==> config.mk <==
export PLATFORM = asap7
export DESIGN_NAME = wptr_full_ctrl_flat
export DESIGN_NICKNAME = d
export VERILOG_FILES = /design/src/rtl/wptr_full_ctrl_pkg.sv /design/src/rtl/wptr_full_ctrl_if.sv /design/src/rtl/wptr_full_ctrl_sync_2ff.sv /design/src/rtl/wptr_full_ctrl.sv /design/src/flat_wrapper.sv
export SDC_FILE = /design/constraint.sdc
export NUM_CORES = 1
export LEC_CHECK = 0
export BUFFER_PORTS_ARGS = -buffer_cell BUFx2_ASAP7_75t_R
export CORE_MARGIN = 2
export CORE_UTILIZATION = 30
export CORNER = TC
export DETAILED_ROUTE_END_ITERATION = 7
export PLACE_DENSITY_LB_ADDON = 0.15
export SYNTH_ARGS = -nofsm -noshare
export SYNTH_HDL_FRONTEND = slang
export SYNTH_HIERARCHICAL = 1
export SYNTH_MINIMUM_KEEP_SIZE = 0
export SYNTH_SLANG_ARGS = --single-unit
==> constraint.sdc <==
# times in ps, capacitances in fF
create_clock -name clk -period 441 [get_ports clk]
set_input_delay 22.05 -clock clk [delete_from_list [all_inputs] [get_ports clk]]
set_output_delay 22.05 -clock clk [all_outputs]
set_load 0.5 [all_outputs]
==> src/rtl/wptr_full_ctrl_pkg.sv <==
// Shared definitions for the async-FIFO pointer blocks: default geometry and
// binary/Gray conversion helpers used by both the write and read pointer logic.
package wptr_full_ctrl_pkg;

    localparam int unsigned DEFAULT_ADDR_SIZE = 4;
    localparam int unsigned DEFAULT_AF_THRESH = 14;

    // Helpers work on a fixed wide word; callers size-cast to their pointer width.
    localparam int unsigned PTR_MAX_W = 32;
    typedef logic [PTR_MAX_W-1:0] ptr_word_t;

    function automatic ptr_word_t bin2gray(input ptr_word_t b);
        return b ^ (b >> 1);
    endfunction

    // Prefix-XOR from the MSB down, done in log2 steps.
    function automatic ptr_word_t gray2bin(input ptr_word_t g);
        ptr_word_t b;
        b = g;
        for (int unsigned s = 1; s < PTR_MAX_W; s = s << 1) begin
            b = b ^ (b >> s);
        end
        return b;
    endfunction

endpackage

==> src/rtl/wptr_full_ctrl_if.sv <==
// Producer-side bundle of the FIFO write-pointer controller; the controller
// is the slave, the producer/memory side is the master.
interface wptr_full_ctrl_if
    import wptr_full_ctrl_pkg::*;
#(
    parameter int unsigned ADDR_SIZE = DEFAULT_ADDR_SIZE
);

    logic                 wr_en;
    logic [ADDR_SIZE:0]   rd_ptr_gray;
    logic [ADDR_SIZE-1:0] wr_addr;
    logic [ADDR_SIZE:0]   wr_ptr_gray;
    logic                 wr_accept;
    logic                 full;
    logic                 almost_full;
    logic [ADDR_SIZE:0]   wr_count;
    logic                 overflow;

    modport master (
        output wr_en,
        output rd_ptr_gray,
        input  wr_addr,
        input  wr_ptr_gray,
        input  wr_accept,
        input  full,
        input  almost_full,
        input  wr_count,
        input  overflow
    );

    modport slave (
        input  wr_en,
        input  rd_ptr_gray,
        output wr_addr,
        output wr_ptr_gray,
        output wr_accept,
        output full,
        output almost_full,
        output wr_count,
        output overflow
    );

endinterface

==> src/rtl/wptr_full_ctrl_sync_2ff.sv <==
// Two-flop clock-domain-crossing synchronizer with asynchronous active-low reset.
module sync_2ff #(
    parameter int unsigned WIDTH = 1
) (
    input  logic             clk,
    input  logic             rst_n,
    input  logic [WIDTH-1:0] i_d,
    output logic [WIDTH-1:0] o_q
);

    logic [WIDTH-1:0] r_meta;
    logic [WIDTH-1:0] r_sync;

    always_ff @(posedge clk or negedge rst_n) begin
        if (!rst_n) begin
            r_meta <= '0;
            r_sync <= '0;
        end else begin
            r_meta <= i_d;
            r_sync <= r_meta;
        end
    end

    assign o_q = r_sync;

endmodule

==> src/rtl/wptr_full_ctrl.sv <==
// Write-domain pointer, full/almost-full and occupancy logic of an async FIFO.
// Flags are computed from the next pointer so they track the write on the same edge.
module wptr_full_ctrl
    import wptr_full_ctrl_pkg::*;
#(
    parameter int unsigned ADDR_SIZE          = DEFAULT_ADDR_SIZE,
    parameter int unsigned ALMOST_FULL_THRESH = DEFAULT_AF_THRESH
) (
    input  logic              clk,
    input  logic              rst_n,
    wptr_full_ctrl_if.slave   bus
);

    localparam int unsigned PW = ADDR_SIZE + 1;

    // Full when the Gray pointers differ only in their two MSBs.
    localparam logic [ADDR_SIZE:0] FULL_MASK = PW'(3) << (ADDR_SIZE - 1);
    localparam logic [ADDR_SIZE:0] AF_THRESH = PW'(ALMOST_FULL_THRESH);

    logic [ADDR_SIZE:0] r_wbin;
    logic [ADDR_SIZE:0] r_wgray;
    logic [ADDR_SIZE:0] r_count;
    logic               r_full;
    logic               r_afull;
    logic               r_ovf;

    logic               w_accept;
    logic [ADDR_SIZE:0] w_wbin_next;
    logic [ADDR_SIZE:0] w_wgray_next;
    logic [ADDR_SIZE:0] w_rq2;
    logic [ADDR_SIZE:0] w_rbin;
    logic [ADDR_SIZE:0] w_count_next;
    logic               w_full_next;
    logic               w_afull_next;

    sync_2ff #(
        .WIDTH (PW)
    ) u_rptr_sync (
        .clk   (clk),
        .rst_n (rst_n),
        .i_d   (bus.rd_ptr_gray),
        .o_q   (w_rq2)
    );

    always_comb begin
        w_accept     = bus.wr_en & ~r_full;
        w_wbin_next  = r_wbin + PW'(w_accept);
        w_wgray_next = PW'(bin2gray(ptr_word_t'(w_wbin_next)));
        w_rbin       = PW'(gray2bin(ptr_word_t'(w_rq2)));
        w_count_next = w_wbin_next - w_rbin;
        w_full_next  = (w_wgray_next == (w_rq2 ^ FULL_MASK));
        w_afull_next = (w_count_next >= AF_THRESH);
    end

    always_ff @(posedge clk or negedge rst_n) begin
        if (!rst_n) begin
            r_wbin  <= '0;
            r_wgray <= '0;
            r_count <= '0;
            r_full  <= 1'b0;
            r_afull <= 1'b0;
            r_ovf   <= 1'b0;
        end else begin
            r_wbin  <= w_wbin_next;
            r_wgray <= w_wgray_next;
            r_count <= w_count_next;
            r_full  <= w_full_next;
            r_afull <= w_afull_next;
            r_ovf   <= bus.wr_en & r_full;
        end
    end

    assign bus.wr_addr     = r_wbin[ADDR_SIZE-1:0];
    assign bus.wr_ptr_gray = r_wgray;
    assign bus.wr_accept   = w_accept;
    assign bus.full        = r_full;
    assign bus.almost_full = r_afull;
    assign bus.wr_count    = r_count;
    assign bus.overflow    = r_ovf;

endmodule

==> src/flat_wrapper.sv <==
// flat-port wrapper written by rule: the top's interface ports become plain ports
module wptr_full_ctrl_flat import wptr_full_ctrl_pkg::*;
#(
    parameter int unsigned ADDR_SIZE          = DEFAULT_ADDR_SIZE,
    parameter int unsigned ALMOST_FULL_THRESH = DEFAULT_AF_THRESH
)
  (clk, rst_n, bus_wr_en, bus_rd_ptr_gray, bus_wr_addr, bus_wr_ptr_gray, bus_wr_accept, bus_full, bus_almost_full, bus_wr_count, bus_overflow);
  wptr_full_ctrl_if #(.ADDR_SIZE(ADDR_SIZE)) bus_i ();
  input  logic clk;
  input  logic rst_n;
  input wire logic [$bits(bus_i.wr_en)-1:0] bus_wr_en;
  input wire logic [$bits(bus_i.rd_ptr_gray)-1:0] bus_rd_ptr_gray;
  output wire logic [$bits(bus_i.wr_addr)-1:0] bus_wr_addr;
  output wire logic [$bits(bus_i.wr_ptr_gray)-1:0] bus_wr_ptr_gray;
  output wire logic [$bits(bus_i.wr_accept)-1:0] bus_wr_accept;
  output wire logic [$bits(bus_i.full)-1:0] bus_full;
  output wire logic [$bits(bus_i.almost_full)-1:0] bus_almost_full;
  output wire logic [$bits(bus_i.wr_count)-1:0] bus_wr_count;
  output wire logic [$bits(bus_i.overflow)-1:0] bus_overflow;
  assign bus_i.wr_en = bus_wr_en;
  assign bus_i.rd_ptr_gray = bus_rd_ptr_gray;
  assign bus_wr_addr = bus_i.wr_addr;
  assign bus_wr_ptr_gray = bus_i.wr_ptr_gray;
  assign bus_wr_accept = bus_i.wr_accept;
  assign bus_full = bus_i.full;
  assign bus_almost_full = bus_i.almost_full;
  assign bus_wr_count = bus_i.wr_count;
  assign bus_overflow = bus_i.overflow;
  wptr_full_ctrl #(.ADDR_SIZE(ADDR_SIZE), .ALMOST_FULL_THRESH(ALMOST_FULL_THRESH)) u_core (.clk(clk), .rst_n(rst_n), .bus(bus_i));
endmodule
==> asap7_excerpts/config.mk <==
# Excerpt of asap7/config.mk
# A value set with ?= is a default, which the design's own settings replace.
export DONT_USE_CELLS          = *x1p*_ASAP7* *xp*_ASAP7*
export DONT_USE_CELLS          += SDF* ICG*
export MIN_ROUTING_LAYER       ?= M2
export MIN_CLK_ROUTING_LAYER   ?= M4
export MAX_ROUTING_LAYER       ?= M7
==> asap7_excerpts/tech.lef <==
# Excerpt of asap7/lef/asap7_tech_1x_201209.lef
LAYER M1
  TYPE ROUTING ;
  DIRECTION VERTICAL ;
  PITCH 0.036 ;
  WIDTH 0.018 ;
END M1
LAYER M2
  TYPE ROUTING ;
  DIRECTION HORIZONTAL ;
  WIDTH 0.018 ;
  PITCH 0.045 0.036 ;
END M2
LAYER M3
  TYPE ROUTING ;
  DIRECTION VERTICAL ;
  PITCH 0.036 ;
  WIDTH 0.018 ;
END M3
LAYER M4
  TYPE ROUTING ;
  DIRECTION HORIZONTAL ;
  PITCH 0.048 ;
  WIDTH 0.024 ;
END M4
LAYER M5
  TYPE ROUTING ;
  DIRECTION VERTICAL ;
  PITCH 0.048 ;
  WIDTH 0.024 ;
END M5
LAYER M6
  TYPE ROUTING ;
  DIRECTION HORIZONTAL ;
  PITCH 0.064 ;
  WIDTH 0.032 ;
END M6
LAYER M7
  TYPE ROUTING ;
  DIRECTION VERTICAL ;
  PITCH 0.064 ;
  WIDTH 0.032 ;
  TYPE ROUTING ;
  DIRECTION VERTICAL ;
END M7
# Excerpt of asap7/lef/asap7sc7p5t_28_R_1x_220121a.lef
SITE asap7sc7p5t
  CLASS CORE ;
  SIZE 0.054 BY 0.270 ;
END asap7sc7p5t
==> asap7_excerpts/setRC.tcl <==
# Excerpt of asap7/setRC.tcl
# Resistance in kohm and capacitance in fF, per um of wire. Final timing uses extracted values instead.
set_layer_rc -layer M2 -resistance 4.62311E-02 -capacitance 1.84542E-01
set_layer_rc -layer M3 -resistance 3.63251E-02 -capacitance 1.53955E-01
set_layer_rc -layer M4 -resistance 2.03083E-02 -capacitance 1.89434E-01
set_layer_rc -layer M5 -resistance 1.93005E-02 -capacitance 1.71593E-01
set_layer_rc -layer M6 -resistance 1.18619E-02 -capacitance 1.76146E-01
set_layer_rc -layer M7 -resistance 1.25311E-02 -capacitance 1.47030E-01
set_wire_rc -signal -resistance 3.23151E-02 -capacitance 1.73323E-01
set_wire_rc -clock -resistance 5.13971E-02 -capacitance 1.44549E-01
==> asap7_excerpts/cells.lib <==
/* Excerpt of the cell library that the flow read, with its values unchanged. It holds, for a
   selection of cell families, the type with the most total area after synthesis of the first run.
   It also covers part of the worst setup path after layout of the first run. Delay tables are given
   for some arcs of that path. Of an arc's conditions, only those that set its delay on the path are
   kept. Units and nominal conditions, the same in each file, are given once. Other cells,
   attributes and tables are omitted. */
/* asap7/lib/NLDM/asap7sc7p5t_INVBUF_RVT_TT_nldm_220122.lib.gz */
library (asap7sc7p5t_INVBUF_RVT_TT_nldm_211120) {
  delay_model : table_lookup;
  capacitive_load_unit (1,ff);
  leakage_power_unit : "1pW";
  time_unit : "1ps";
  voltage_unit : "1V";
  input_threshold_pct_fall : 50;
  input_threshold_pct_rise : 50;
  nom_temperature : 25;
  nom_voltage : 0.7;
  output_threshold_pct_fall : 50;
  output_threshold_pct_rise : 50;
  slew_lower_threshold_pct_fall : 10;
  slew_lower_threshold_pct_rise : 10;
  slew_upper_threshold_pct_fall : 90;
  slew_upper_threshold_pct_rise : 90;
  operating_conditions (PVT_0P7V_25C) {
    process : 1;
    temperature : 25;
    voltage : 0.7;
  }
  cell (INVx1_ASAP7_75t_R) {
    area : 0.04374;
    leakage_power () {
      value : 51.1588;
    }
    pin (Y) {
      direction : output;
      function : "!A";
    }
    pin (A) {
      direction : input;
      capacitance : 0.619928;
    }
  }
}
/* asap7/lib/NLDM/asap7sc7p5t_SEQ_RVT_TT_nldm_220123.lib */
library (asap7sc7p5t_SEQ_RVT_TT_nldm_220123) {
  cell (DFFASRHQNx1_ASAP7_75t_R) {
    area : 0.37908;
    leakage_power () {
      value : 288.555;
    }
    pin (QN) {
      direction : output;
      function : "IQN";
    }
    pin (CLK) {
      direction : input;
      capacitance : 0.462899;
    }
    pin (D) {
      direction : input;
      capacitance : 0.561679;
    }
    pin (RESETN) {
      direction : input;
      capacitance : 0.73979;
    }
    pin (SETN) {
      direction : input;
      capacitance : 1.07945;
    }
    ff (IQN,IQNN) {
      clear : "!SETN";
      clocked_on : "CLK";
      next_state : "!D";
      preset : "!RESETN";
    }
  }
}
/* asap7/lib/NLDM/asap7sc7p5t_SIMPLE_RVT_TT_nldm_211120.lib.gz */
library (asap7sc7p5t_SIMPLE_RVT_TT_nldm_211120) {
  lu_table_template (delay_template_7x7_x1) {
    variable_1 : input_net_transition;
    variable_2 : total_output_net_capacitance;
  }
  cell (FAx1_ASAP7_75t_R) {
    area : 0.20412;
    leakage_power () {
      value : 212.189;
    }
    pin (CON) {
      direction : output;
      function : "(!A * !B) + (!A * !CI) + (!B * !CI)";
      timing () {
        related_pin : "A";
        timing_sense : negative_unate;
        timing_type : combinational;
        when : "(B * !CI)";
        cell_rise (delay_template_7x7_x1) {
          index_1 ("5, 10, 20, 40, 80, 160, 320");
          index_2 ("0.72, 1.44, 2.88, 5.76, 11.52, 23.04, 46.08");
          values ( \
            "19.4293, 25.1288, 36.4655, 59.0284, 104.088, 194.151, 374.189", \
            "21.0477, 26.8016, 38.1244, 60.7281, 105.803, 195.86, 375.887", \
            "23.9436, 29.6903, 41.0582, 63.6835, 108.712, 198.79, 378.818", \
            "29.1153, 35.0914, 46.5197, 69.115, 114.216, 204.349, 384.382", \
            "36.5732, 43.8283, 56.6794, 79.5396, 124.83, 215.014, 395.104", \
            "46.9623, 56.0466, 71.9696, 99.0218, 146.441, 236.38, 416.66", \
            "61.0116, 73.0329, 93.7554, 127.577, 184.178, 279.716, 459.814" \
          );
        }
      }
    }
    pin (SN) {
      direction : output;
      function : "(A * B * !CI) + (A * !B * CI) + (!A * B * CI) + (!A * !B * !CI)";
    }
    pin (A) {
      direction : input;
      capacitance : 1.82696;
    }
    pin (B) {
      direction : input;
      capacitance : 1.99671;
    }
    pin (CI) {
      direction : input;
      capacitance : 1.49446;
    }
  }
  cell (NOR2x1_ASAP7_75t_R) {
    area : 0.08748;
    leakage_power () {
      value : 82.0628;
    }
    pin (Y) {
      direction : output;
      function : "(!A * !B)";
    }
    pin (A) {
      direction : input;
      capacitance : 1.00136;
    }
    pin (B) {
      direction : input;
      capacitance : 1.01718;
    }
  }
  cell (OR3x2_ASAP7_75t_R) {
    area : 0.10206;
    pin (Y) {
      direction : output;
      function : "(A) + (B) + (C)";
      timing () {
        related_pin : "C";
        timing_sense : positive_unate;
        timing_type : combinational;
        cell_rise (delay_template_7x7_x1) {
          index_1 ("5, 10, 20, 40, 80, 160, 320");
          index_2 ("1.44, 2.88, 5.76, 11.52, 23.04, 46.08, 92.16");
          values ( \
            "16.3867, 19.6712, 25.6765, 37.263, 60.1673, 105.817, 197.02", \
            "18.1398, 21.4145, 27.4305, 39.012, 61.9226, 107.574, 198.776", \
            "21.5218, 24.7699, 30.7631, 42.3513, 65.2673, 110.927, 202.133", \
            "26.9365, 30.2379, 36.2818, 47.8629, 70.8016, 116.472, 207.676", \
            "34.2082, 37.5848, 43.6969, 55.2306, 78.2795, 123.939, 215.152", \
            "43.6812, 47.3125, 53.4683, 65.0595, 87.989, 134.011, 224.988", \
            "55.4315, 59.5367, 66.0745, 77.8087, 100.523, 146.292, 237.382" \
          );
        }
      }
    }
    pin (A) {
      direction : input;
      capacitance : 0.59146;
    }
    pin (B) {
      direction : input;
      capacitance : 0.551112;
    }
    pin (C) {
      direction : input;
      capacitance : 0.58047;
    }
  }
  cell (XNOR2x2_ASAP7_75t_R) {
    area : 0.16038;
    leakage_power () {
      value : 236.537;
    }
    pin (Y) {
      direction : output;
      function : "(A * B) + (!A * !B)";
      timing () {
        related_pin : "A";
        timing_sense : negative_unate;
        timing_type : combinational;
        when : "!B";
        cell_fall (delay_template_7x7_x1) {
          index_1 ("5, 10, 20, 40, 80, 160, 320");
          index_2 ("1.44, 2.88, 5.76, 11.52, 23.04, 46.08, 92.16");
          values ( \
            "33.7579, 37.3899, 43.3129, 53.5728, 72.7378, 110.312, 185.249", \
            "35.4331, 39.0641, 44.9863, 55.2455, 74.4097, 111.992, 186.924", \
            "38.5392, 42.1549, 48.0828, 58.3498, 77.499, 115.112, 190.009", \
            "43.2003, 46.8208, 52.7563, 63.0091, 82.1655, 119.729, 194.633", \
            "49.7252, 53.332, 59.2533, 69.5114, 88.6644, 126.248, 201.152", \
            "58.8622, 62.4794, 68.371, 78.6378, 97.7908, 135.354, 210.265", \
            "71.2935, 74.9309, 80.8722, 91.1712, 110.349, 147.915, 223.079" \
          );
        }
      }
    }
    pin (A) {
      direction : input;
      capacitance : 0.972655;
    }
    pin (B) {
      direction : input;
      capacitance : 0.940348;
    }
  }
}
## After elaboration in Yosys (flattened, before gate mapping)

Index checks and enable logic that the tools add are counted.
W data, S select, Z words.

- Register bits after elaboration: 28

- Add/subtract/negate cells: 2
- $lt $le $gt $ge: 1
- Equal/unequal tests: 1
- Bitwise gates (word level): 10

Operators with widths:

| cell | count |
|---|---|
| $xor A29 B28 Y29 | 1 |
| $xor A21 B21 Y21 | 1 |
| $xor A5 B4 Y5 | 2 |
| $add A5 B1 Y5 | 1 |
| $eq A5 B5 Y1 | 1 |
| $ge A5 B4 Y1 const B | 1 |
| $sub A5 B5 Y5 | 1 |
| $xor A5 B3 Y5 | 1 |
| $xor A5 B5 Y5 | 1 |
| $and A1 B1 Y1 | 2 |
| $not A2 Y2 | 1 |
| $not A1 Y1 | 1 |

## Depth between registers and ports, before layout

Gate-level depths: netlist of the first run.

- Depth in word-level cells: 7
- Depth in mapped cells: 12

## Hierarchy

The synthesis of the first run kept the hierarchy.

Modules (own cells, without submodules):

| module | instances | cells each | area each (µm²) | seq. area each (µm²) |
|---|---|---|---|---|
| wptr_full_ctrl | 1 | 85 | 13.676 | 6.444 |
| sync_2ff | 1 | 21 | 4.564 | 3.791 |

## Least setup slack after synthesis of the first run

Ideal clock, no wire load.

- Path type: register to register
- Start: register u_core.u_rptr_sync.r_sync[4], in the netlist u_core/u_rptr_sync/o_q[4]
- End: register u_core.r_afull, in the netlist u_core/bus.almost_full
- Setup time: 18.5 ps
- Arrival time: 403.9 ps
- Setup slack: 18.6 ps
- Cell stages (with the launch flop): 13
- Path buffers: 0
- Path through: DFFASRHQNx1 -> INVx3 -> XNOR2x2 -> XNOR2x2 -> XOR2x2 -> XOR2x2 -> AND2x2 -> FAx1 -> FAx1 -> XOR2x2 -> XNOR2x1 -> AND3x1 -> OR3x2

- Longest elaborated chain between the ends: 7

RTL lines:

| item | RTL line | text |
|---|---|---|
| start: declaration | wptr_full_ctrl_sync_2ff.sv:12 | `logic [WIDTH-1:0] r_sync;` |
| start signal: assignment | wptr_full_ctrl_sync_2ff.sv:20 | `r_sync <= r_meta;` |
| $xor A5 B4 Y5 | wptr_full_ctrl_pkg.sv:21 | `b = b ^ (b >> s);` |
| $xor A5 B3 Y5 | wptr_full_ctrl_pkg.sv:21 |  |
| $xor A29 B28 Y29 | wptr_full_ctrl_pkg.sv:21 |  |
| $xor A21 B21 Y21 | wptr_full_ctrl_pkg.sv:21 |  |
| $xor A5 B5 Y5 | wptr_full_ctrl_pkg.sv:21 |  |
| $sub A5 B5 Y5 | wptr_full_ctrl.sv:50 | `w_count_next = w_wbin_next - w_rbin;` |
| net u_core.w_count_next[3] | wptr_full_ctrl.sv:32 | `logic [ADDR_SIZE:0] w_count_next;` |
| $ge A5 B4 Y1 | wptr_full_ctrl.sv:52 | `w_afull_next = (w_count_next >= AF_THRESH);` |
| net u_core.w_afull_next | wptr_full_ctrl.sv:34 | `logic w_afull_next;` |
| end signal: assignment | wptr_full_ctrl.sv:68 | `r_afull <= w_afull_next;` |
| end: declaration | wptr_full_ctrl.sv:24 | `logic r_afull;` |

The timed path passes the listed nets, and every way through them passes these cells.

## Final worst setup path of the first run

Ends and elaborated chain as after synthesis.

## Use of the excerpt's cells after synthesis of the first run

Instances and area:

| cell | count | area of all instances (µm²) |
|---|---|---|
| DFFASRHQNx1 | 27 | 10.235 |
| XNOR2x2 | 12 | 1.925 |
| INVx1 | 21 | 0.919 |
| NOR2x1 | 5 | 0.437 |
| FAx1 | 2 | 0.408 |
| OR3x2 | 1 | 0.102 |
| types not in the excerpt (18) | 38 | 4.214 |
| all cells | 106 | 18.240 |

## Slew, load and delay along the final worst setup path of the first run

Loads are pin plus wire capacitance. Wire resistance can move a delay away from a plain table lookup.

- Path type: register to register
- Clock arrival at the launching flip-flop: 52.0 ps

Arcs:

| cell | arc | edges | input wire delay (ps) | input transition (ps) | fanout | load (fF) | cell delay (ps) | output arrival (ps) |
|---|---|---|---|---|---|---|---|---|
| DFFASRHQNx1 | CLK to QN | rise to fall | 0.0 | 46.5 | 1 | 1.78 | 72.3 | 124.4 |
| INVx3 | A to Y | fall to rise | 0.1 | 30.6 | 2 | 2.08 | 13.0 | 137.4 |
| XNOR2x2 | A to Y | rise to fall | 0.1 | 14.5 | 2 | 1.54 | 37.0 | 174.6 |
| XNOR2x2 | B to Y | fall to fall | 0.1 | 12.3 | 2 | 1.81 | 28.8 | 203.5 |
| XOR2x2 | B to Y | fall to rise | 0.1 | 13.3 | 2 | 3.13 | 39.7 | 243.3 |
| XOR2x2 | B to Y | rise to fall | 0.2 | 20.1 | 2 | 1.48 | 30.0 | 273.5 |
| AND2x2 | B to Y | fall to fall | 0.0 | 12.0 | 1 | 1.88 | 22.3 | 295.9 |
| FAx1 | A to CON | fall to rise | 0.1 | 11.6 | 2 | 2.58 | 36.2 | 332.2 |
| FAx1 | A to CON | rise to fall | 0.1 | 63.2 | 1 | 0.96 | 28.0 | 360.3 |
| XOR2x2 | A to Y | fall to rise | 0.1 | 32.6 | 1 | 1.60 | 40.7 | 401.1 |
| XNOR2x1 | B to Y | rise to rise | 0.1 | 13.7 | 2 | 1.37 | 23.2 | 424.4 |
| AND3x1 | C to Y | rise to rise | 0.1 | 21.3 | 1 | 0.65 | 25.9 | 450.3 |
| OR3x2 | C to Y | rise to rise | 0.0 | 13.0 | 1 | 0.65 | 17.3 | 467.7 |

- Arrival time: 467.8 ps
- Data required time: 483.7 ps
- Setup slack: 15.9 ps

==> results.tsv, run 1 <==
metric	value	unit
port_buffers	25	
peakVddDrop	2.15	mV
fin_util	42.2	%
nets	192	
period_needed	425	ps
swShare	36.1	%
antenna-diode-count	0	
final_cell_mix	BUFx2, DFFASRHQNx1, TIEHIx1, INVx1, XNOR2x2	
clk_pin_slew	50	ps
setup_slack	15.9	ps
p_clk_share	9.2	%
numCtsBuffers	3	
synthSimpleGateAreaFrac	9.99	%
synth_compound_area_share	3.36	%
postSynthCellCount	106	
grt_pass1_wl	485	um
startpoint_type	flop	
clock_sinks	27	
intPower	0.000218	W
seq_area_frac_synth	56.1	%
cts_tree	done	
leakage	14.2	nW
viasPerCell	4.58	
grt_max_degree	28	
grt_usage	2.78	%
pwr-share-seq	34.6	%
drt_iter0_markers	27	
post_drt_wl_per_cell	1.27	um
ios	26	
synth_area	18.2	sq um
rows	28	
worstPathRequired	484	ps
clock_path_buffers	2	
ys_warn_count	34	
power_frac_comb	56.2	%
gp_congestion	0.528	
synth-xor-area-share	16.9	%
worst_clock_skew	6.10	ps
maxSlewHeadroom	61.5	%
initial_core_util	31.2	%
final_common_cell	BUFx2	
setup_viol	0	
htree_levels	1	
finalHoldViolCount	0	
powerDensity	13900	nW/um^2
min_path_type	input port to flop	
worst_setup_path_end_kind	flop	
routed_wl	300	um
synth_comb_area_leader	XOR/XNOR gates	
die_h	11.8	um
tightestPinTransition	123	ps
dr.pass1.iters	2	
p_sw	0.000123	W
cts_root_buffer	BUFx2	
drive_above_1_share	50.3	%
die-area	139	sq um
die_w	11.8	um
period_share	96.4	%
fmax	2350	MHz
critPathMaxFanout	2	
setup_tns	0	ps
synth-seq-cells	27	
drcViolationCount	0	
grt_pass1_vias	1029	
synth-adder-area-share	2.96	%
num_vias	1086	
maxCapViolCount	0	
grt_overflow	0	
rsz0062_at_grt	false	
hpwl	228	um
core_area	58.4	sq um
reg2reg_slack	16	ps
synthToLayoutAreaGrowth	35.2	%
clock_latency	53	ps
slew_violations	0	
pre_cts_slack	15.9	ps
hold_ws	9.32	ps
crit_type	flop to flop	
ant_nets	0	
synth_cell_types	24	
avgSynthCellArea	0.172	sq um
worstPathArrival	468	ps
outcome	completed	
worst max-delay path: stages (launching register included):
cell,delay (ps)
DFFASRHQNx1,72
INVx3,13
XNOR2x2,37
XNOR2x2,29
XOR2x2,40
XOR2x2,30
AND2x2,22
FAx1,36
FAx1,28
XOR2x2,41
XNOR2x1,23
AND3x1,26
OR3x2,17
power by group through the flow:
stage / registers, W / logic (W) / clock network (W)
after global routing: 0.000120 / 0.000203 / 0.0000343
after global placement: 0.000121 / 0.000189 / 0
after floorplan: 0.000120 / 0.000146 / 0
final: 0.000118 / 0.000192 / 0.0000314
after CTS: 0.000118 / 0.000193 / 0.0000322
after detailed placement: 0.000121 / 0.000190 / 0
through the flow:
step                std cells  area (sq um)  power [W]
detailed placement        213          22.9   0.000311
CTS                       235          24.5   0.000343
floorplan                 131          19.3   0.000266
finish                    237          24.7   0.000342
global route              237          24.7   0.000357
global placement          213          22.9   0.000310
metal layers:
| layer | part of all wire [%] | wire length (um) | GRT usage [%] | vias to the layer above |
|---|---|---|---|---|
| M5 | 2.0 | 6 | 0.980 | 0 |
| M1 | - | - | - | 418 |
| M7 | 0 | 0 | 0 | - |
| M2 | 41 | 122 | 5.92 | 601 |
| M4 | 9.7 | 29 | 1.39 | 12 |
| M3 | 47 | 141 | 5.32 | 55 |
| M6 | 0 | 0 | 0 | 0 |
cell usage after synthesis, drive strengths merged:
cell type | count | area share, %
INV | 34 | 10
DFFASRHQN | 27 | 56
XNOR2 | 14 | 12
NOR2 | 5 | 2.4
XOR2 | 5 | 4.4
AND2 | 4 | 1.9
AND3 | 2 | 0.96
AND5 | 2 | 2.2
FA | 2 | 2.2
TIEHI | 2 | 0.48
AO221 | 1 | 0.88
AOI21 | 1 | 0.64
MAJ | 1 | 0.72
NAND2 | 1 | 0.80
OA31 | 1 | 1.2
OAI21 | 1 | 0.64
OR2 | 1 | 0.48
OR3 | 1 | 0.56
OR5 | 1 | 0.64
what timing repair did:
action | CTS | global route
gates resized for setup | 0 | 0
setup buffers | 0 | 1
endpoints found under the setup margin | 0 | 1
endpoints found under the hold margin | 33 | 1
hold buffers | 18 | 1
final timing paths:
| check | from | to | cells past startpoint |
|---|---|---|---|
| max | u_core/u_rptr_sync/o_q[4]$_DFF_PN0_ | u_core/bus.almost_full$_DFF_PN0_ | 12 |
| min reg2reg | u_core/u_rptr_sync/r_meta[3]$_DFF_PN0_ | u_core/u_rptr_sync/o_q[3]$_DFF_PN0_ | 1 |
| max in group asynchronous | rst_n | u_core/u_rptr_sync/o_q[4]$_DFF_PN0_ | 3 |
| max reg2reg | u_core/u_rptr_sync/o_q[4]$_DFF_PN0_ | u_core/bus.almost_full$_DFF_PN0_ | 12 |
| min | bus_rd_ptr_gray[3] | u_core/u_rptr_sync/r_meta[3]$_DFF_PN0_ | 4 |
| min in group asynchronous | rst_n | u_core/bus.wr_count[4]$_DFF_PN0_ | 3 |
final cells by class:
| type | instances | area (sq um) |
|---|---|---|
| repair buffers | 46 | 3.38 |
| clock inverters | 1 | 0.0875 |
| well taps | 56 | 1.63 |
| clock buffers | 3 | 0.219 |
| inverters | 34 | 1.87 |
| tie cells | 27 | 1.18 |
| fillers | 306 | 33.7 |
| flip-flops and latches | 27 | 10.2 |
| multi-input cells | 43 | 6.05 |
cells by family after synthesis:
logic type | count (synthesis)
simple gates | 17
xor+xnor | 19
compound gates | 4
buf+inv | 34
flops | 27
fa+ha+maj | 3
other cells | 2
registers in the layout (all words and copies together), names as in the netlist:
signal	count
u_core/bus.wr_count	5
u_core/r_wbin	5
u_core/u_rptr_sync/o_q	5
u_core/u_rptr_sync/r_meta	5
u_core/bus.wr_ptr_gray	4
u_core/bus.almost_full	1
u_core/bus.full	1
u_core/bus.overflow	1
Note: power is estimated with default switching activity, not from simulation.
==> run 2: changes to the inputs <==
CORE_UTILIZATION = 40   (was 30)
==> run 2 against run 1 <==
Flip-flop and latch count stayed put. Power is 0.42% higher. Wire length is 2.0% higher. Maximum frequency is 1.1% lower. Register-to-register slack worse by 5 ps. Die area is 17% lower. Sequential share of layout area is 0.25 points higher.
==> results.tsv, run 2 (synthesis results as in run 1) <==
metric	value	unit
powerDensity	14000	nW/um^2
maxSlewHeadroom	60.7	%
drt_iter0_markers	23	
gp_congestion	0.492	
routed_wl	306	um
die_w	10.8	um
setup_viol	0	
htree_levels	1	
crit_type	flop to flop	
p_clk_share	8.8	%
pwr-share-seq	34.5	%
setup_slack	11.2	ps
swShare	35.8	%
worst_clock_skew	4.89	ps
ios	26	
nets	193	
grt_pass1_vias	1013	
startpoint_type	flop	
numCtsBuffers	3	
min_path_type	input port to flop	
viasPerCell	4.64	
core_area	43.4	sq um
period_needed	430	ps
grt_overflow	0	
p_total	0.000343	W
intPower	0.000220	W
num_vias	1068	
finalHoldViolCount	0	
grt_pass1_wl	461	um
hpwl	230	um
critPathMaxFanout	4	
ant_nets	0	
clock_latency	51	ps
period_share	97.5	%
setup_tns	0	ps
die-area	116	sq um
p_sw	0.000123	W
worst_setup_path_end_kind	flop	
initial_core_util	42.0	%
die_h	10.8	um
fmax	2330	MHz
peakVddDrop	2.37	mV
fin_util	56.5	%
drcViolationCount	0	
dr.pass1.iters	2	
drive_above_1_share	50.5	%
clk_pin_slew	44	ps
clock_path_buffers	2	
outcome	completed	
leakage	14.3	nW
tightestPinTransition	126	ps
hold_ws	5.23	ps
post_drt_wl_per_cell	1.33	um
maxCapViolCount	0	
synthToLayoutAreaGrowth	34.4	%
grt_max_degree	28	
antenna-diode-count	0	
pre_cts_slack	3.71	ps
port_buffers	25	
slew_violations	0	
grt_usage	3.26	%
worstPathArrival	470	ps
rows	24	
worstPathRequired	482	ps
cts_root_buffer	BUFx2	
clock_sinks	27	
final_common_cell	BUFx2	
cts_tree	done	
power_frac_comb	56.7	%
final_cell_mix	BUFx2, DFFASRHQNx1, TIEHIx1, INVx1, XNOR2x2	
==> run 2: cell count changes in the layout (fill, tap and decap cells not counted) <==
cell / delta
BUFx3: +2
INVx4: -1
==> run 2: worst paths after layout <==
check	startpoint	to	slack, ps	cells past startpoint
setup / recovery	u_core/u_rptr_sync/o_q[4]$_DFF_PN0_	u_core/bus.almost_full$_DFF_PN0_	11	12
hold / removal	bus_wr_en	u_core/bus.overflow$_DFF_PN0_	5	3
setup reg to reg	u_core/u_rptr_sync/o_q[4]$_DFF_PN0_	u_core/bus.almost_full$_DFF_PN0_	11	12
hold reg to reg	u_core/u_rptr_sync/r_meta[0]$_DFF_PN0_	u_core/u_rptr_sync/o_q[0]$_DFF_PN0_	49	1
max in group asynchronous	rst_n	u_core/bus.full$_DFF_PN0_	394	3
min in group asynchronous	rst_n	u_core/bus.overflow$_DFF_PN0_	10	3
==> run 2: repair_timing <==
item | 4_1_cts | 5_1_grt
hold endpoints to repair | 33 | 0
gates resized for setup | 0 | 0
hold buffers | 18 | 0
setup buffers | 1 | 3
pin swaps | 1 | 5
setup endpoints to repair | 1 | 1
==> run 2: power by group through the flow <==
stage          logic [W]  registers (W)  clock network [W]
6_report        0.000194       0.000118          0.0000302
5_1_grt         0.000205       0.000120          0.0000330
4_1_cts         0.000195       0.000119          0.0000313
3_5_place_dp    0.000189       0.000121                  0
3_3_place_gp    0.000188       0.000121                  0
2_1_floorplan   0.000146       0.000120                  0
==> run 2: final cells by class <==
cell class	count	area, sq um
clock buffers	4	0.292
multi-input cells	43	6.05
flip-flops and latches	27	10.2
tie cells	27	1.18
repair buffers	47	3.48
inverters	34	1.87
fillers	232	18.9
well taps	48	1.40
==> run 2: layer usage <==
layer | global-route usage, % | vias to the layer above | routed length (um)
M1 | - | 419 | -
M2 | 5.94 | 590 | 113
M3 | 7.36 | 46 | 161
M4 | 1.39 | 13 | 23
M5 | 1.06 | 0 | 7
M6 | 0 | 0 | 0
M7 | 0 | - | 0
==> run 2: critical path, cell delays in order, from the launching register on <==
cell	delay, ps
DFFASRHQNx1	72
INVx3	13
XNOR2x2	41
XNOR2x2	30
XOR2x2	36
XOR2x2	29
AND2x2	22
FAx1	33
FAx1	32
XOR2x2	43
XNOR2x1	23
AND3x1	27
OR3x2	18
==> run 2: stage by stage <==
step	instances	area, sq um
finish	230	24.5
global route	230	24.5
CTS	227	24.2
detailed placement	204	22.6
global placement	204	22.6
floorplan	131	19.3
==> run 3: changes to the inputs <==
ABC_AREA = 1   (was default)
==> run 3 against run 2 <==
Maximum frequency increased by 1.6%. Flip-flop and latch count is the same. Clock skew up 0.16 ps. Via count is 3.4% higher. Cell count increased by 6.5%. Final area grew 4.6%. Sequential power about the same. Global-route usage shrank 0.067 points. First-iteration DRC count fell by 26%. Area after synthesis is 7.8% higher. Non-clock buffer count down 4.
==> results.tsv, run 3 <==
metric	value	unit
grt_pass1_wl	506	um
setup_viol	0	
synthArstFlopShare	100	%
htree_levels	1	
clk_pin_slew	44	ps
pre_cts_slack	16.1	ps
worst_clock_skew	5.05	ps
dpl.cell_count	223	
slew_violations	0	
final_cell_mix	BUFx2, DFFASRHQNx1, TIEHIx1, INVx1, NOR2x1	
critPathMaxFanout	4	
fin_area	25.6	sq um
min_path_type	input port to flop	
port_buffers	25	
dr.pass1.iters	2	
peakVddDrop	2.87	mV
startpoint_type	flop	
worstPathRequired	478	ps
synth_most_common_cell	DFFASRHQNx1	
period_needed	423	ps
leakage	14.8	nW
grt_usage	3.20	%
top_layer	M5	
drive_above_1_share	42.1	%
clock_path_buffers	2	
cts_root_buffer	BUFx2	
synth_area	19.7	sq um
clock_sinks	27	
initial_core_util	42.2	%
worst_setup_path_end_kind	flop	
path_cells	INVx3 > XOR2x2 > XOR2x2 > XOR2x2 > XOR2x1 > OA21x2 > FAx1 > FAx1 > INVx1 > AND2x2 > OAI21x1 > OAI21x1	
final_common_cell	BUFx2	
setup_slack	18.0	ps
numCtsBuffers	3	
grt_pass1_vias	1132	
placed_cell_area	24.0	sq um
rows	25	
cts_tree	done	
synthFlopType	DFFASRHQNx1	
drcViolationCount	0	
post_drt_wl_per_cell	1.20	um
crit_top_cell	XOR2x2	
avgSynthCellArea	0.160	sq um
yosys.area.top_type	DFFASRHQNx1	
postSynthCellCount	123	
rsz0062_at_grt	false	
wl_m3	154	um
synthTopCellsByArea	DFFASRHQNx1, XOR2x2, INVx1	
m2_length	114	um
gp_congestion	0.497	
die-area	121	sq um
fmax	2360	MHz
grt_max_degree	28	
critical-path-top-delay-family	XOR/XNOR gates	
crit_type	flop to flop	
grt_overflow	0	
routed_wl	294	um
yosys-top-cells-count	DFFASRHQNx1, INVx1, NOR2x1, INVx3, XOR2x2	
synth-seq-cells	27	
cts_resized	0	
maxSlewHeadroom	63.3	%
die_h	11.0	um
powerDensity	13900	nW/um^2
period_share	95.9	%
die_w	11.0	um
ys_warn_count	34	
viasPerCell	4.51	
core_area	46.7	sq um
slowest_stage	DFFASRHQNx1	
ios	26	
num_vias	1104	
setup_tns	0	ps
hold_ws	4.41	ps
max_stage_delay	71	ps
maxCapViolCount	0	
ant_nets	0	
drt_iter0_markers	17	
tightestPinTransition	117	ps
synth.top_cell.area_share	52.0	%
clock_latency	51	ps
nets	206	
fin_cells	245	
path_buf_inv	2	
m4_length	17	um
synthToLayoutAreaGrowth	30.4	%
seq_area_frac_synth	52.0	%
outcome	completed	
hpwl	245	um
worstPathArrival	460	ps
finalHoldViolCount	0	
synth_cell_types	22	
antenna-diode-count	0	
-- run 3: cell types whose count changed after synthesis, sizes merged, moves of 2 or more --
cell,previous run,this run
XNOR2,14,4
NOR2,5,13
XOR2,5,13
INV,34,38
NAND2,1,5
OAI21,1,5
AOI21,1,4
NAND3,0,3
AND5,2,0
-- run 3: worst register-to-register path: cells and delay by family, from the launching register on --
kind / cells / stage delay [ps]
XOR/XNOR: 4 / 148
adder cells (fa/ha/maj): 2 / 86
flip-flops: 1 / 71
AO/OA/AOI/OAI: 3 / 49
buffers and inverters: 2 / 32
AND/OR/NAND/NOR: 1 / 24
-- run 3: where the power goes --
group / switching [W] / internal, W / leakage (nW)
clock network: 0.0000206 / 0.00000931 / 0.273
registers: 0.0000152 / 0.000103 / 4.81
logic: 0.000108 / 0.000101 / 9.67
total: 0.000144 / 0.000212 / 14.8
-- run 3: cell type report --
type | count | area, sq um
multi-input cells | 56 | 7.36
tie cells | 27 | 1.18
clock buffers | 4 | 0.292
repair buffers | 43 | 3.13
well taps | 50 | 1.46
inverters | 38 | 1.98
fillers | 253 | 21.0
flip-flops and latches | 27 | 10.2
-- run 3: logic make-up after synthesis --
logic type                 after synthesis  share of synthesized area (%)
buffers and inverters                   38                           10.1
and+or+nand+nor                         27                           15.4
AOI/OAI and AO/OA                       10                           5.86
adders and majority gates                2                           2.08
DFF                                     27                           52.0
xor gates and xnor gates                17                           14.1
other                                    2                          0.445
-- run 3: what timing repair did --
item | in CTS | in global routing
hold buffers | 18 | 0
setup endpoints to repair | 0 | 1
setup buffers | 0 | 0
endpoints found under the hold margin | 33 | 0
-- run 3: per-layer routing --
layer | track usage (%) | vias to the layer above
M2 | 6.17 | 607
M6 | 0 | 0
M4 | 1.35 | 13
M3 | 6.92 | 34
M1 | - | 450
M7 | 0 | -
M5 | 1.01 | 0
-- run 3: worst paths after layout --
path,start,end,slack (ps),depth (start not counted)
worst max-delay path,u_core/u_rptr_sync/o_q[4]$_DFF_PN0_,u_core/bus.almost_full$_DFF_PN0_,18,12
worst min-delay path,bus_wr_en,u_core/bus.overflow$_DFF_PN0_,4,3
worst max register to register,u_core/u_rptr_sync/o_q[4]$_DFF_PN0_,u_core/bus.almost_full$_DFF_PN0_,18,12
worst min register to register,u_core/u_rptr_sync/r_meta[3]$_DFF_PN0_,u_core/u_rptr_sync/o_q[3]$_DFF_PN0_,48,1
max in group asynchronous,rst_n,u_core/bus.wr_ptr_gray[3]$_DFF_PN0_,399,3
min in group asynchronous,rst_n,u_core/bus.overflow$_DFF_PN0_,12,3
-- run 3: stage by stage --
stage | total power (W) | util, %
after floorplan | 0.000287 | -
after global placement | 0.000328 | 51.5
after detailed placement | 0.000330 | 51.5
after CTS | 0.000361 | 55.0
after global routing | 0.000374 | 55.0
final | 0.000356 | 55.0
